`config.mk`:
```
export PLATFORM = asap7
export DESIGN_NAME = pc_fetch_unit_flat
export DESIGN_NICKNAME = d
export VERILOG_FILES = /design/src/rtl/aardvark_pkg.sv /design/src/rtl/pc_fetch_unit_if.sv /design/src/rtl/pc_next_calc.sv /design/src/rtl/pc_fetch_unit.sv /design/src/flat_wrapper.sv
export SDC_FILE = /design/constraint.sdc
export NUM_CORES = 1
export LEC_CHECK = 0
export ABC_CLOCK_PERIOD_IN_PS = 430
export BUFFER_PORTS_ARGS = -buffer_cell BUFx4_ASAP7_75t_R
export CAP_MARGIN = 10
export CORE_UTILIZATION = 33
export CORNER = BC
export CTS_BUF_LIST = BUFx8_ASAP7_75t_R
export DETAILED_ROUTE_END_ITERATION = 6
export GPL_ROUTABILITY_DRIVEN = 0
export PLACE_DENSITY_LB_ADDON = 0.12
export SLEW_MARGIN = 20
export SYNTH_ARGS = -nofsm -noshare
export SYNTH_HDL_FRONTEND = slang
export SYNTH_HIERARCHICAL = 1
export SYNTH_MINIMUM_KEEP_SIZE = 0
export SYNTH_SLANG_ARGS = --single-unit
```
`constraint.sdc`:
```
# times in ps, capacitances in fF
create_clock -name clk -period 430 [get_ports clk]
set_clock_uncertainty 20 [all_clocks]
set_input_delay 64.5 -clock clk [delete_from_list [all_inputs] [get_ports clk]]
set_output_delay 64.5 -clock clk [all_outputs]
set_load 5 [all_outputs]
```
`src/rtl/aardvark_pkg.sv`:
```
// Shared types and constants for the 8-bit core front end.
package aardvark_pkg;

  localparam int unsigned PC_W    = 8;
  localparam int unsigned IMM_LSB = 0;
  localparam int unsigned IMM_W   = 5;

  localparam logic [PC_W-1:0] RESET_PC_DEFAULT = 8'h00;

  typedef enum logic [2:0] {
    StIdle,
    StFetch,
    StDecode,
    StExecute,
    StHalt
  } fetch_state_e;

endpackage

```
`src/rtl/pc_fetch_unit_if.sv`:
```
// Instruction-memory req/ack handshake between the fetch unit and memory.
interface pc_fetch_unit_if;
  import aardvark_pkg::*;

  logic            imem_req;
  logic [PC_W-1:0] imem_addr;
  logic            imem_ack;
  logic [PC_W-1:0] imem_data;

  modport master (
    output imem_req,
    output imem_addr,
    input  imem_ack,
    input  imem_data
  );

  modport slave (
    input  imem_req,
    input  imem_addr,
    output imem_ack,
    output imem_data
  );

endinterface

```
`src/rtl/pc_next_calc.sv`:
```
// Combinational next-PC select: jump > branch (pc+1+offset) > sequential, all mod 256.
module pc_next_calc
  import aardvark_pkg::*;
(
  input  logic [PC_W-1:0] pc,
  input  logic [PC_W-1:0] sext_imm,
  input  logic [PC_W-1:0] jump_target,
  input  logic            jump,
  input  logic            branch_taken,
  output logic [PC_W-1:0] next_pc
);

  logic [PC_W-1:0] w_pc_plus1;

  assign w_pc_plus1 = pc + 8'd1;

  always_comb begin
    next_pc = w_pc_plus1;
    if (jump) begin
      next_pc = jump_target;
    end else if (branch_taken) begin
      next_pc = w_pc_plus1 + sext_imm;
    end
  end

endmodule

```
`src/rtl/pc_fetch_unit.sv`:
```
// PC and fetch sequencer: IDLE -> FETCH -> DECODE -> EXECUTE, with a sticky HALT.
// Optional link register enabled by defining PC_LINK_EN.
module pc_fetch_unit
  import aardvark_pkg::*;
#(
  parameter logic [PC_W-1:0] RESET_PC = RESET_PC_DEFAULT
) (
  input  logic                clk,
  input  logic                rst_n,
  pc_fetch_unit_if.master     imem,
  output logic [PC_W-1:0]     ir,
  output logic                ir_valid,
  output logic [IMM_W-1:0]    imm5,
  input  logic [PC_W-1:0]     sext_imm,
  input  logic                ex_done,
  input  logic                branch_taken,
  input  logic                jump,
  input  logic [PC_W-1:0]     jump_target,
  input  logic                halt,
  input  logic                link,
  output logic [PC_W-1:0]     lr,
  output logic [PC_W-1:0]     pc,
  output logic                halted
);

  fetch_state_e    r_state;
  fetch_state_e    w_state_d;
  logic [PC_W-1:0] r_pc;
  logic [PC_W-1:0] r_ir;
  logic [PC_W-1:0] w_next_pc;
  logic            w_pc_en;
  logic            w_ir_en;

  pc_next_calc u_pc_next_calc (
    .pc           (r_pc),
    .sext_imm     (sext_imm),
    .jump_target  (jump_target),
    .jump         (jump),
    .branch_taken (branch_taken),
    .next_pc      (w_next_pc)
  );

  always_comb begin
    w_state_d = r_state;
    w_pc_en   = 1'b0;
    w_ir_en   = 1'b0;
    unique case (r_state)
      StIdle:   w_state_d = StFetch;
      StFetch: begin
        if (imem.imem_ack) begin
          w_ir_en   = 1'b1;
          w_state_d = StDecode;
        end
      end
      StDecode: w_state_d = StExecute;
      StExecute: begin
        // Control inputs are only meaningful once execute has resolved.
        if (ex_done) begin
          if (halt) begin
            w_state_d = StHalt;
          end else begin
            w_pc_en   = 1'b1;
            w_state_d = StFetch;
          end
        end
      end
      StHalt:   w_state_d = StHalt;
      default:  w_state_d = StIdle;
    endcase
  end

  always_ff @(posedge clk) begin
    if (!rst_n) begin
      r_state <= StIdle;
      r_pc    <= RESET_PC;
      r_ir    <= '0;
    end else begin
      r_state <= w_state_d;
      if (w_pc_en) r_pc <= w_next_pc;
      if (w_ir_en) r_ir <= imem.imem_data;
    end
  end

`ifdef PC_LINK_EN
  logic [PC_W-1:0] r_lr;
  logic            w_lr_en;

  assign w_lr_en = (r_state == StExecute) && ex_done && jump && link && !halt;

  always_ff @(posedge clk) begin
    if (!rst_n) begin
      r_lr <= '0;
    end else if (w_lr_en) begin
      r_lr <= r_pc + 8'd1;
    end
  end

  assign lr = r_lr;
`else
  logic w_unused_link;
  assign w_unused_link = link;
  assign lr            = '0;
`endif

  assign imem.imem_req  = (r_state == StFetch);
  assign imem.imem_addr = r_pc;
  assign ir             = r_ir;
  assign ir_valid       = (r_state == StDecode);
  assign imm5           = r_ir[IMM_LSB +: IMM_W];
  assign pc             = r_pc;
  assign halted         = (r_state == StHalt);

endmodule

```
`src/flat_wrapper.sv`:
```
// flat-port wrapper written by rule: the top's interface ports become plain ports
module pc_fetch_unit_flat import aardvark_pkg::*;
#(
  parameter logic [PC_W-1:0] RESET_PC = RESET_PC_DEFAULT
)
  (clk, rst_n, ir, ir_valid, imm5, sext_imm, ex_done, branch_taken, jump, jump_target, halt, link, lr, pc, halted, imem_imem_req, imem_imem_addr, imem_imem_ack, imem_imem_data);
  pc_fetch_unit_if imem_i ();
  input  logic clk;
  input  logic rst_n;
  output logic [PC_W-1:0] ir;
  output logic ir_valid;
  output logic [IMM_W-1:0] imm5;
  input  logic [PC_W-1:0] sext_imm;
  input  logic ex_done;
  input  logic branch_taken;
  input  logic jump;
  input  logic [PC_W-1:0] jump_target;
  input  logic halt;
  input  logic link;
  output logic [PC_W-1:0] lr;
  output logic [PC_W-1:0] pc;
  output logic halted;
  output wire logic [$bits(imem_i.imem_req)-1:0] imem_imem_req;
  output wire logic [$bits(imem_i.imem_addr)-1:0] imem_imem_addr;
  input wire logic [$bits(imem_i.imem_ack)-1:0] imem_imem_ack;
  input wire logic [$bits(imem_i.imem_data)-1:0] imem_imem_data;
  assign imem_imem_req = imem_i.imem_req;
  assign imem_imem_addr = imem_i.imem_addr;
  assign imem_i.imem_ack = imem_imem_ack;
  assign imem_i.imem_data = imem_imem_data;
  pc_fetch_unit #(.RESET_PC(RESET_PC)) u_core (.clk(clk), .rst_n(rst_n), .imem(imem_i), .ir(ir), .ir_valid(ir_valid), .imm5(imm5), .sext_imm(sext_imm), .ex_done(ex_done), .branch_taken(branch_taken), .jump(jump), .jump_target(jump_target), .halt(halt), .link(link), .lr(lr), .pc(pc), .halted(halted));
endmodule
```
# [After elaboration in Yosys (flattened, before gate mapping)]
# Cells that the tools add are included.
# W data, S select, Z words.
[totals] register_bits=19 out_inout_bits=40 word_cells=24
[classes] addsub=2 eq_ne=6 n_mux=11 reduce_logical=2
[ops] cell="$mux W8" n=2
[ops] cell="$pmux W3 S5" n=1
[ops] cell="$mux W3" n=3
[ops] cell="$add A8 B1 Y8 const B" n=1
[ops] cell="$add A8 B8 Y8" n=1
[ops] cell="$eq A3 B2 Y1 const B" n=2
[ops] cell="$mux W1" n=5
[ops] cell="$eq A3 B1 Y1 const B" n=1
[ops] cell="$eq A3 B3 Y1 const B" n=1
[ops] cell="$logic_not A3 Y1" n=1
[ops] cell="$ne A2 B1 Y1 const B" n=1
[ops] cell="$ne A2 B2 Y1 const B" n=1
[ops] cell="$reduce_and A2 Y1" n=1

# [Logic depth before layout (Yosys ltp)]
# Gate-level depths: netlist (run 1).
[depth] ltp_word=4 depth_mapped=14

# [Hierarchy]
# The synthesis (run 1) kept the hierarchy.
[by_module_without_submodules] module="pc_fetch_unit" instances=1 cells_per_inst=124 area_each_um2=14.740 seq_area_each_um2=5.540
[by_module_without_submodules] module="pc_next_calc" instances=1 cells_per_inst=78 area_each_um2=9.477 seq_area_each_um2=0.000

# [Least setup slack after synthesis (run 1)]
# Ideal clock, no wire load.
[synth_timing] kind="register -> register" from="register u_core.r_pc[0] (netlist: u_core/imem.imem_addr[0])" to="register u_core.r_pc[5] (netlist: u_core/imem.imem_addr[5])" setup_ps=13.0 t_arrival_ps=326.0 t_required_ps=397.0 path_slack_ps=71.0 path_stages_with_launch=14 n_path_buf=0 path_cell_list="DFFHQNx1 -> INVx1 -> XOR2x2 -> FAx1 -> FAx1 -> MAJx2 -> MAJx2 -> XOR2x2 -> NAND2x1 -> XNOR2x2 -> AO21x1 -> INVx1 -> AND3x1 -> AOI221x1"
[synth_between] elab_chain_cells=4
[synth_rtl] item="from (decl)" line_no="pc_fetch_unit.sv:28" rtl="logic [PC_W-1:0] r_pc;"
[synth_rtl] item="from (signal assigned)" line_no="pc_fetch_unit.sv:79" rtl="if (w_pc_en) r_pc <= w_next_pc;"
[synth_rtl] item="$add A8 B1 Y8 (*)" line_no="pc_next_calc.sv:15" rtl="assign w_pc_plus1 = pc + 8'd1;"
[synth_rtl] item="$add A8 B8 Y8" line_no="pc_next_calc.sv:22" rtl="next_pc = w_pc_plus1 + sext_imm;"
[synth_rtl] item="$mux W8 (*)" line_no="pc_next_calc.sv:21" rtl="end else if (branch_taken) begin"
[synth_rtl] item="$mux W8 (*)" line_no="pc_next_calc.sv:19" rtl="if (jump) begin"
[synth_rtl] item="named net u_core.w_next_pc[5]" line_no="pc_fetch_unit.sv:30" rtl="logic [PC_W-1:0] w_next_pc;"
# The timed path passes the listed nets; every way through them passes the cells marked *.
# A chain may end at the register's enable or synchronous reset.

# [Final worst setup path (run 1)]
[layout_timing] from="register u_core.r_pc[0] (netlist: u_core/imem.imem_addr[0])" to="register u_core.r_pc[7] (netlist: u_core/imem.imem_addr[7])"
# Same word-level chain as after synthesis.

==> reports/qor.yml, run 1 <==
floorplan:
  dieArea_um2: 112
  die_y_um: 10.6
  start_util_pct: 33.9
  coreArea_um2: 71.4
  ios: 72
  core.rowCount: 31
  die_x_um: 10.6
worst_setup_path:
  r2r_cells: 13
  cp_max_fo: 9
  critPathCaptureType: "flip-flop"
  start_kind: "flip-flop"
  arrival_ps: 360
  crit_required_ps: 431
  ff2ff_setup_slack_ps: 71
  critPathKind: "reg -> reg"
  worstReg2RegEnd: "u_core/imem.imem_addr[7]"
  reg2reg_from: "u_core/imem.imem_addr[0]"
grt:
  use_m3_pct: 10.3
  gr-max-usage-layer: "M2"
  m4_usage_pct: 2.26
  grt_start_max_net_pins: 16
  grt.total_usage_pct: 5.78
  grt_pass1_wl_um: 836
  m2_usage_pct: 13.0
  grt_pass1_vias: 1868
  grt-ovfl-total: 0
synthesis:
  ys_warn_count: 34
  syn_inst: 202
  synth_area_um2: 24.2
  synth_cell_type_count: 35
  synth.avg_cell_area_um2: 0.120
  ys_ff_latch: 19
  ys_seq_area_share_pct: 22.9
power_and_ir_drop:
  ir_drop_uv: 2030
  leakagePower_nw: 20.4
  powerDensity_nw_per_um2: 6400
routing:
  drc_errors: 0
  vias_per_cell: 6.02
  dr.pass1.iters: 2
  routedWlPerCell_um: 1.68
  ant_nets: 0
  drtIter0Drc: 31
  vias: 1849
  drt-total-wl_um: 515
placement:
  portBuffers: 62
  placed_area_um2: 30.3
  pre_cts_ws_ps: 71.9
  dp_hpwl_um: 411
layout:
  layout-drive-gt1-share_pct: 50.6
  syn_to_final_growth_pct: 27.5
  final_common_cell: "BUFx4"
  design_area_um2: 30.9
  fillers: 392
  utilization_pct: 43.2
  num_antenna_cells: 0
  fin_nets: 280
  layout_common_cells: "BUFx4 (62), INVx1 (34), DFFHQNx1 (19)"
sta:
  setup_slack_ps: 71.3
  relSlewSlack_pct: 75.2
  worst_pin_slew_ps: 79.5
  period_share_pct: 83.4
  setup_viol: 0
  hold_viol_final: 0
  clock.fmax_mhz: 2790
  rsz0062_at_grt: "no"
  timing.hold.ws_ps: 22.7
  maxSlewViolCount: 0
  period_minus_slack_ps: 359
  finalSetupTns_ps: 0
cts:
  cts_buffer_depth: 2
  cts_setup_buffers: 0
  clock_sinks: 19
  cts_root_buf: "BUFx8"
  path_clk_slew_ps: 12
  htreeDepth: 1
  clkLatencyLatePin_ps: 34
  cts-hold-fix-buffers: 0
  cts_resized: 0
  cts_tree: "done"
  cts_buffers: 3
hold_path:
  hold_path.class: "reg -> reg"
  min_from: "u_core/imem.imem_addr[0]"
  hold_depth: 1
  hold_path_end: "u_core/imem.imem_addr[0]"
job:
  max-cap-violations: 0
outcome:
  outcome: "finished, final reports clean"
==> synth_stat cells <==
cell type  count  area (um^2)
DFFHQNx1      19         5.54
OA21x2         3        0.306
TIELOx1        1       0.0437
INVx1         34         1.49
NAND2x1        7        0.612
BUFx3          1       0.0875
AO31x2         3        0.700
AND4x2         2        0.233
OA31x2         1        0.219
AO22x1         1        0.131
NAND2x2        1        0.146
BUFx6f         2        0.292
INVx6          1        0.117
AND3x1        15         1.31
OA211x2       13         1.52
FAx1           2        0.408
NOR2x1         2        0.175
OR5x1          1        0.117
BUFx4          1        0.102
AND5x2         1        0.292
OR2x2          2        0.175
AOI221x1       8         1.63
BUFx2         26         1.90
AO21x1         8        0.700
XNOR2x2        9         1.44
AOI21x1        1        0.117
OR4x1          8        0.816
AO221x1        1        0.146
NAND3x1        2        0.321
OAI21x1        2        0.233
AND5x1         1        0.117
MAJx2          4        0.525
AND2x2        11        0.962
XOR2x1         1        0.175
XOR2x2         7         1.12
==> worst max-delay path by stage <==
stage	start	end	slack (ps)	cells past startpoint
6_report	u_core/imem.imem_addr[0]	u_core/imem.imem_addr[7]	71	13
2_1_floorplan	u_core/imem.imem_addr[0]	u_core/imem.imem_addr[5]	71	13
5_1_grt	u_core/imem.imem_addr[0]	u_core/imem.imem_addr[7]	58	13
3_3_place_gp	u_core/imem.imem_addr[0]	u_core/imem.imem_addr[5]	71	13
3_5_place_dp	u_core/imem.imem_addr[0]	u_core/imem.imem_addr[5]	72	13
4_1_cts	u_core/imem.imem_addr[0]	u_core/imem.imem_addr[7]	72	13
==> critical path, cell delays in order, from the launching register on <==
cell	delay, ps
DFFHQNx1	39
INVx1	29
XOR2x2	36
FAx1	27
FAx1	38
MAJx2	32
AND3x1	20
OA31x2	22
XOR2x1	19
AO21x1	17
AO31x2	16
INVx1	6
AND3x1	12
AOI221x1	10
==> through the flow <==
step	instances	total power, mW
final	307	0.198
after global routing	307	0.203
after CTS	307	0.199
after detailed placement	303	0.145
after global placement	303	0.145
after floorplan	209	0.126
==> metal layers <==
metal	wire [um]	up-vias
M7	0	-
M6	0	0
M5	42	0
M4	36	41
M3	224	98
M2	211	972
M1	-	738
==> flip-flops by register name (all words and copies together) (netlist names) <==
name,count
u_core/imem.imem_addr,8
u_core/ir,8
u_core/r_state,3
==> cell type report <==
type	instances	area, um^2	share of cell area (%)
Tap cell	62	1.81	5.86
Tie cell	8	0.350	1.13
Multi-Input combinational cell	117	14.7	47.5
Clock inverter	1	0.0583	0.189
Timing Repair Buffer	62	6.33	20.5
Inverter	35	1.60	5.20
Clock buffer	3	0.525	1.70
Sequential cell	19	5.54	17.9
==> power breakdown <==
part	internal (mW)	leakage, nW	total, mW	switching (mW)
sequential	0.0713	3.10	0.0743	0.00291
combinational	0.0345	16.8	0.0681	0.0336
clock	0.0324	0.489	0.0552	0.0228
total	0.138	20.4	0.198	0.0593
==> kinds of logic (layout without fill, tap and decap cells) <==
logic type / Yosys count / in the layout / synth area share, %
xor+xnor: 17 / 17 / 11.3
compound gates: 41 / 41 / 23.5
simple gates: 53 / 53 / 21.8
flops: 19 / 19 / 22.9
other cells: 1 / 8 / 0.181
buf+inv: 65 / 101 / 16.4
fa+ha+maj: 6 / 6 / 3.85
No activity file was read; power rests on OpenSTA's default activity.
==> run 2: changes to the inputs <==
--- a/config.mk
+++ b/config.mk
@@ -5,7 +5,8 @@
 export SDC_FILE = /design/constraint.sdc
 export NUM_CORES = 1
 export LEC_CHECK = 0
-export ABC_CLOCK_PERIOD_IN_PS = 430
+export ABC_AREA = 1
+export ABC_CLOCK_PERIOD_IN_PS = 370
 export BUFFER_PORTS_ARGS = -buffer_cell BUFx4_ASAP7_75t_R
 export CAP_MARGIN = 10
 export CORE_UTILIZATION = 33
==> constraint.sdc (replaced) <==
# times in ps, capacitances in fF
create_clock -name clk -period 370 [get_ports clk]
set_clock_uncertainty 20 [all_clocks]
set_input_delay 55.5 -clock clk [delete_from_list [all_inputs] [get_ports clk]]
set_output_delay 55.5 -clock clk [all_outputs]
set_load 5 [all_outputs]
==> reports/qor.yml, run 2 <==
floorplan:
  coreArea_um2: 85.3
  die_y_um: 11.3
  dieArea_um2: 129
  start_util_pct: 33.7
  ios: 72
  core.rowCount: 34
  die_x_um: 11.3
sta:
  setup_slack_ps: 68.4
  period_minus_slack_ps: 302
  clock.fmax_mhz: 3320
  setup_viol: 0
  relSlewSlack_pct: 64.8
  hold_viol_final: 0
  maxSlewViolCount: 0
  worst_pin_slew_ps: 113
  finalSetupTns_ps: 0
  period_share_pct: 81.5
  rsz0062_at_grt: "no"
routing:
  vias_per_cell: 5.70
  vias: 2073
  ant_nets: 0
  drtIter0Drc: 14
  dr.pass1.iters: 3
  routedWlPerCell_um: 1.55
  drc_errors: 0
  drt-total-wl_um: 565
layout:
  fin_nets: 331
  num_antenna_cells: 0
  fillers: 498
  final_common_cell: "BUFx4"
  layout_common_cells: "BUFx4 (62), INVx1 (37), AOI21x1 (34)"
  layout-drive-gt1-share_pct: 32.1
  syn_to_final_growth_pct: 22.7
worst_setup_path:
  start_kind: "flip-flop"
  critPathKind: "reg -> reg"
  arrival_ps: 303
  crit_required_ps: 372
  critPathCaptureType: "flip-flop"
  cp_max_fo: 6
synthesis:
  async_reset_ff_share_pct: 0
  synth_flop_cell: "DFFHQNx1"
  yosys.area.top_type: "DFFHQNx1"
  ys_warn_count: 34
  synth.avg_cell_area_um2: 0.114
  synth_top_area_share_pct: 19.3
  syn_inst: 253
  synth_cell_type_count: 30
  synth_area_um2: 28.8
  synth.most_common_cell: "INVx1"
  synth_area_leaders: "DFFHQNx1 (19%), AOI21x1 (14%), NAND2x1 (9.1%), NAND3x1 (8.4%), AO21x1 (7.0%)"
  ys_ff_latch: 19
  synthTopCellsByCount: "INVx1 (36), AOI21x1 (34), NAND2x1 (30)"
  ys_seq_area_share_pct: 19.3
grt:
  grt_pass1_vias: 2092
  grt_pass1_wl_um: 922
  grt-ovfl-total: 0
  grt_start_max_net_pins: 19
  grt.total_usage_pct: 5.59
cts:
  cts_setup_buffers: 0
  cts-hold-fix-buffers: 0
  cts_root_buf: "BUFx8"
  cts_buffer_depth: 2
  cts_tree: "done"
  htreeDepth: 1
  clock_sinks: 19
  cts_resized: 0
  cts_buffers: 3
  path_clk_slew_ps: 11
  clkLatencyLatePin_ps: 34
power_and_ir_drop:
  seq_power_share_pct: 36.7
  p_sw_share_pct: 34.1
  ir_drop_uv: 2170
  leakagePower_nw: 22.3
  p_int_uw: 156
  clkPwrFrac_pct: 26.8
  share_comb_of_total_power_pct: 36.5
  power.switching_uw: 81.0
  powerDensity_nw_per_um2: 6730
job:
  max-cap-violations: 0
placement:
  pre_cts_ws_ps: 70.8
  dp_hpwl_um: 471
  portBuffers: 62
hold_path:
  hold_path.class: "in -> reg"
outcome:
  outcome: "finished, final reports clean"
-- run 2: cell count changes after synthesis, sizes merged, moves of 9 or more --
cell / delta
AOI21: +33
OA211: -13
NAND2: +24
NAND3: +13
AND3: -15
OAI21: +9
AO21: +15
NOR2: +13
-- run 2: metal layers --
metal  GRT usage, %  wire, um  up-vias
M7                0         0        -
M6                0         0        0
M5             1.73        34        0
M4             2.60        46       42
M3             11.0       261       90
M2             12.0       223     1085
M1                -         -      856
-- run 2: path summary, 6_finish.rpt --
path                             from                       end  slack (ps)  depth (start not counted)
max reg2reg  u_core/imem.imem_addr[0]  u_core/imem.imem_addr[7]          68                         13
min reg2reg  u_core/imem.imem_addr[4]  u_core/imem.imem_addr[4]          26                          2
min                             rst_n         u_core/r_state[1]          22                          3
max          u_core/imem.imem_addr[0]  u_core/imem.imem_addr[7]          68                         13
-- run 2: area by class of cell --
class	count	area, um^2	area share [%]
clock buffers	3	0.525	1.49
clock inverters	1	0.0437	0.124
inverters	41	1.90	5.37
multi-input cells	162	18.6	52.8
flip-flops and latches	19	5.54	15.7
well taps	68	1.98	5.62
tie cells	8	0.350	0.992
repair buffers	62	6.33	17.9
-- run 2: worst max-delay path, cell delays in order (launching register included) --
cell      delay, ps
DFFHQNx1         38
INVx1            26
XOR2x2           33
FAx1             30
FAx1             30
INVx1            17
NOR3x1           16
AOI21x1          16
OAI21x1          10
AOI21x1          11
NAND2x1           9
AOI21x1          11
NAND3x1          10
AOI21x1           9
-- run 2: cell families (layout without fill, tap and decap cells) --
| family | Yosys count | in the layout | synth area share, % |
|---|---|---|---|
| AO/OA/AOI/OAI | 76 | 76 | 28.6 |
| XOR/XNOR | 11 | 11 | 6.28 |
| adder cells (fa/ha/maj) | 3 | 3 | 1.88 |
| buffers and inverters | 71 | 107 | 15.9 |
| flip-flops | 19 | 19 | 19.3 |
| other | 1 | 8 | 0.152 |
| AND/OR/NAND/NOR | 72 | 72 | 28.0 |
-- run 2: power by group through the flow --
stage	clock [mW]	combinational, mW	sequential, mW
finish	0.0635	0.0867	0.0872
detailed placement	0	0.0873	0.0895
global placement	0	0.0872	0.0895
global route	0.0671	0.0906	0.0874
CTS	0.0649	0.0874	0.0872
floorplan	0	0.0721	0.0879
-- run 2: through the flow --
step	hold slack [ps]	total power, mW	cells	util, %	instance area (um^2)
after floorplan	24.2	0.160	260	-	29.1
after global placement	24.9	0.177	360	40.7	34.7
after detailed placement	25.4	0.177	360	40.7	34.7
after CTS	21.9	0.240	364	41.4	35.3
after global routing	21.3	0.245	364	41.4	35.3
final	22.2	0.237	364	41.4	35.3
==> run 3: changes to the inputs <==
--- a/config.mk
+++ b/config.mk
@@ -5,8 +5,8 @@
 export SDC_FILE = /design/constraint.sdc
 export NUM_CORES = 1
 export LEC_CHECK = 0
-export ABC_AREA = 1
-export ABC_CLOCK_PERIOD_IN_PS = 370
+export ABC_AREA = 0
+export ABC_CLOCK_PERIOD_IN_PS = 288
 export BUFFER_PORTS_ARGS = -buffer_cell BUFx4_ASAP7_75t_R
 export CAP_MARGIN = 10
 export CORE_UTILIZATION = 33
==> constraint.sdc (replaced) <==
# times in ps, capacitances in fF
create_clock -name clk -period 288 [get_ports clk]
set_clock_uncertainty 20 [all_clocks]
set_input_delay 43.2 -clock clk [delete_from_list [all_inputs] [get_ports clk]]
set_output_delay 43.2 -clock clk [all_outputs]
set_load 5 [all_outputs]
==> reports/qor.yml, run 3 (same netlist as run 1, synthesis figures left out) <==
outcome:
  outcome: "finished with violations"
  violations: "negative setup slack"
cts:
  path_clk_slew_ps: 12
  clkLatencyLatePin_ps: 34
  cts_root_buf: "BUFx8"
  clock_sinks: 19
  cts_buffers: 3
  cts-hold-fix-buffers: 0
  cts_tree: "done"
  cts_buffer_depth: 2
  htreeDepth: 1
worst_setup_path:
  worstPathCellList: "INVx3, XOR2x2, FAx1, FAx1, MAJx2, AND3x1, OA31x2, XOR2x1, AO21x1, AO31x2, INVx2, AND3x1, AOI221x1"
  critPathCaptureType: "flip-flop"
  r2r_cells: 13
  crit_required_ps: 290
  arrival_ps: 315
  crit_slowest_cell: "DFFHQNx1"
  cp_max_fo: 5
  critPathKind: "reg -> reg"
  slowest_delay_ps: 43
  start_kind: "flip-flop"
hold_path:
  hold_depth: 2
  hold_path.class: "in -> reg"
routing:
  ant_nets: 0
  drc_errors: 0
  dr_wl_m3_um: 228
  drtIter0Drc: 17
  vias_per_cell: 5.79
  dr.pass1.iters: 3
  vias: 1911
  routedWlPerCell_um: 1.58
  wl_m4_um: 36
  routedLengthm2_um: 214
  drt-total-wl_um: 521
job:
  max-cap-violations: 0
power_and_ir_drop:
  seq_power_share_pct: 37.0
  power.switching_uw: 90.1
  share_comb_of_total_power_pct: 35.2
  leakagePower_nw: 23.4
  clkPwrFrac_pct: 27.7
  p_sw_share_pct: 30.1
  ir_drop_uv: 2950
  powerDensity_nw_per_um2: 9030
  p_int_uw: 209
sta:
  worst_pin_slew_ps: 77.7
  setup_viol: 5
  timing.hold.ws_ps: 13.2
  period_minus_slack_ps: 313
  clock.fmax_mhz: 3200
  relSlewSlack_pct: 75.7
  rsz0062_at_grt: "yes"
  maxSlewViolCount: 0
  finalSetupTns_ps: -64.0
  setup_slack_ps: -24.9
  period_share_pct: 109
  hold_viol_final: 0
floorplan:
  core.rowCount: 31
  start_util_pct: 33.9
  die_x_um: 10.6
  die_y_um: 10.6
  ios: 72
  coreArea_um2: 71.4
  dieArea_um2: 112
placement:
  place_inst: 321
  dp_hpwl_um: 419
  portBuffers: 62
  pre_cts_ws_ps: -27.6
layout:
  layout_common_cells: "BUFx4 (62), INVx1 (28), BUFx3 (20)"
  final_cells: 330
  syn_to_final_growth_pct: 37.0
  final_common_cell: "BUFx4"
  utilization_pct: 46.4
  num_antenna_cells: 0
  fin_nets: 303
  layout-drive-gt1-share_pct: 57.1
grt:
  grt_pass1_wl_um: 853
  grt_pass1_vias: 1960
  grt_start_max_net_pins: 16
  grt.total_usage_pct: 5.84
  grt-ovfl-total: 0
==> run 3: area by class of cell <==
cell class / count / area [um^2]
well taps: 62 / 1.81
repair buffers: 85 / 8.51
inverters: 35 / 1.72
tie cells: 8 / 0.350
clock inverters: 1 / 0.0583
multi-input cells: 117 / 14.7
flip-flops and latches: 19 / 5.54
clock buffers: 3 / 0.525
fillers: 430 / 38.2
==> run 3: final timing paths <==
kind                       startpoint                       end  slack [ps]
max          u_core/imem.imem_addr[0]  u_core/imem.imem_addr[7]         -25
min                             rst_n         u_core/r_state[2]          13
max reg2reg  u_core/imem.imem_addr[0]  u_core/imem.imem_addr[7]         -25
min reg2reg  u_core/imem.imem_addr[7]  u_core/imem.imem_addr[7]          23
==> run 3: repair_timing <==
| action | 4_1_cts | 5_1_grt |
|---|---|---|
| pin swaps | 4 | 1 |
| setup endpoints to repair | 5 | 5 |
| setup buffers | 3 | 2 |
| resized for setup | 1 | 0 |
==> run 3: power by group through the flow <==
stage / clock network [mW] / registers (mW) / logic, mW
global route: 0.0878 / 0.111 / 0.110
finish: 0.0831 / 0.111 / 0.105
detailed placement: 0 / 0.114 / 0.105
CTS: 0.0847 / 0.111 / 0.106
floorplan: 0 / 0.112 / 0.0765
global placement: 0 / 0.114 / 0.105
==> run 3: critical path: cells and delay by family, from the launching register on <==
| kind | cells | cell delay, ps |
|---|---|---|
| AOI/OAI and AO/OA | 4 | 65 |
| xor gates and xnor gates | 2 | 47 |
| adders and majority gates | 3 | 76 |
| buffers and inverters | 2 | 16 |
| DFF | 1 | 43 |
| and+or+nand+nor | 2 | 31 |
==> run 3: layer usage <==
metal | up-vias | part of all wire [%] | track usage, %
M7 | - | 0 | 0
M3 | 93 | 44 | 10.9
M5 | 0 | 7.9 | 2.81
M2 | 992 | 41 | 12.7
M6 | 0 | 0 | 0
M1 | 785 | - | -
M4 | 41 | 6.9 | 2.19
==> run 3: stage by stage <==
| stage | area, um^2 | total power [mW] |
|---|---|---|
| 2_1_floorplan | 24.6 | 0.189 |
| 3_3_place_gp | 32.1 | 0.219 |
| 3_5_place_dp | 32.1 | 0.219 |
| 4_1_cts | 33.0 | 0.302 |
| 5_1_grt | 33.2 | 0.309 |
| 6_report | 33.2 | 0.299 |
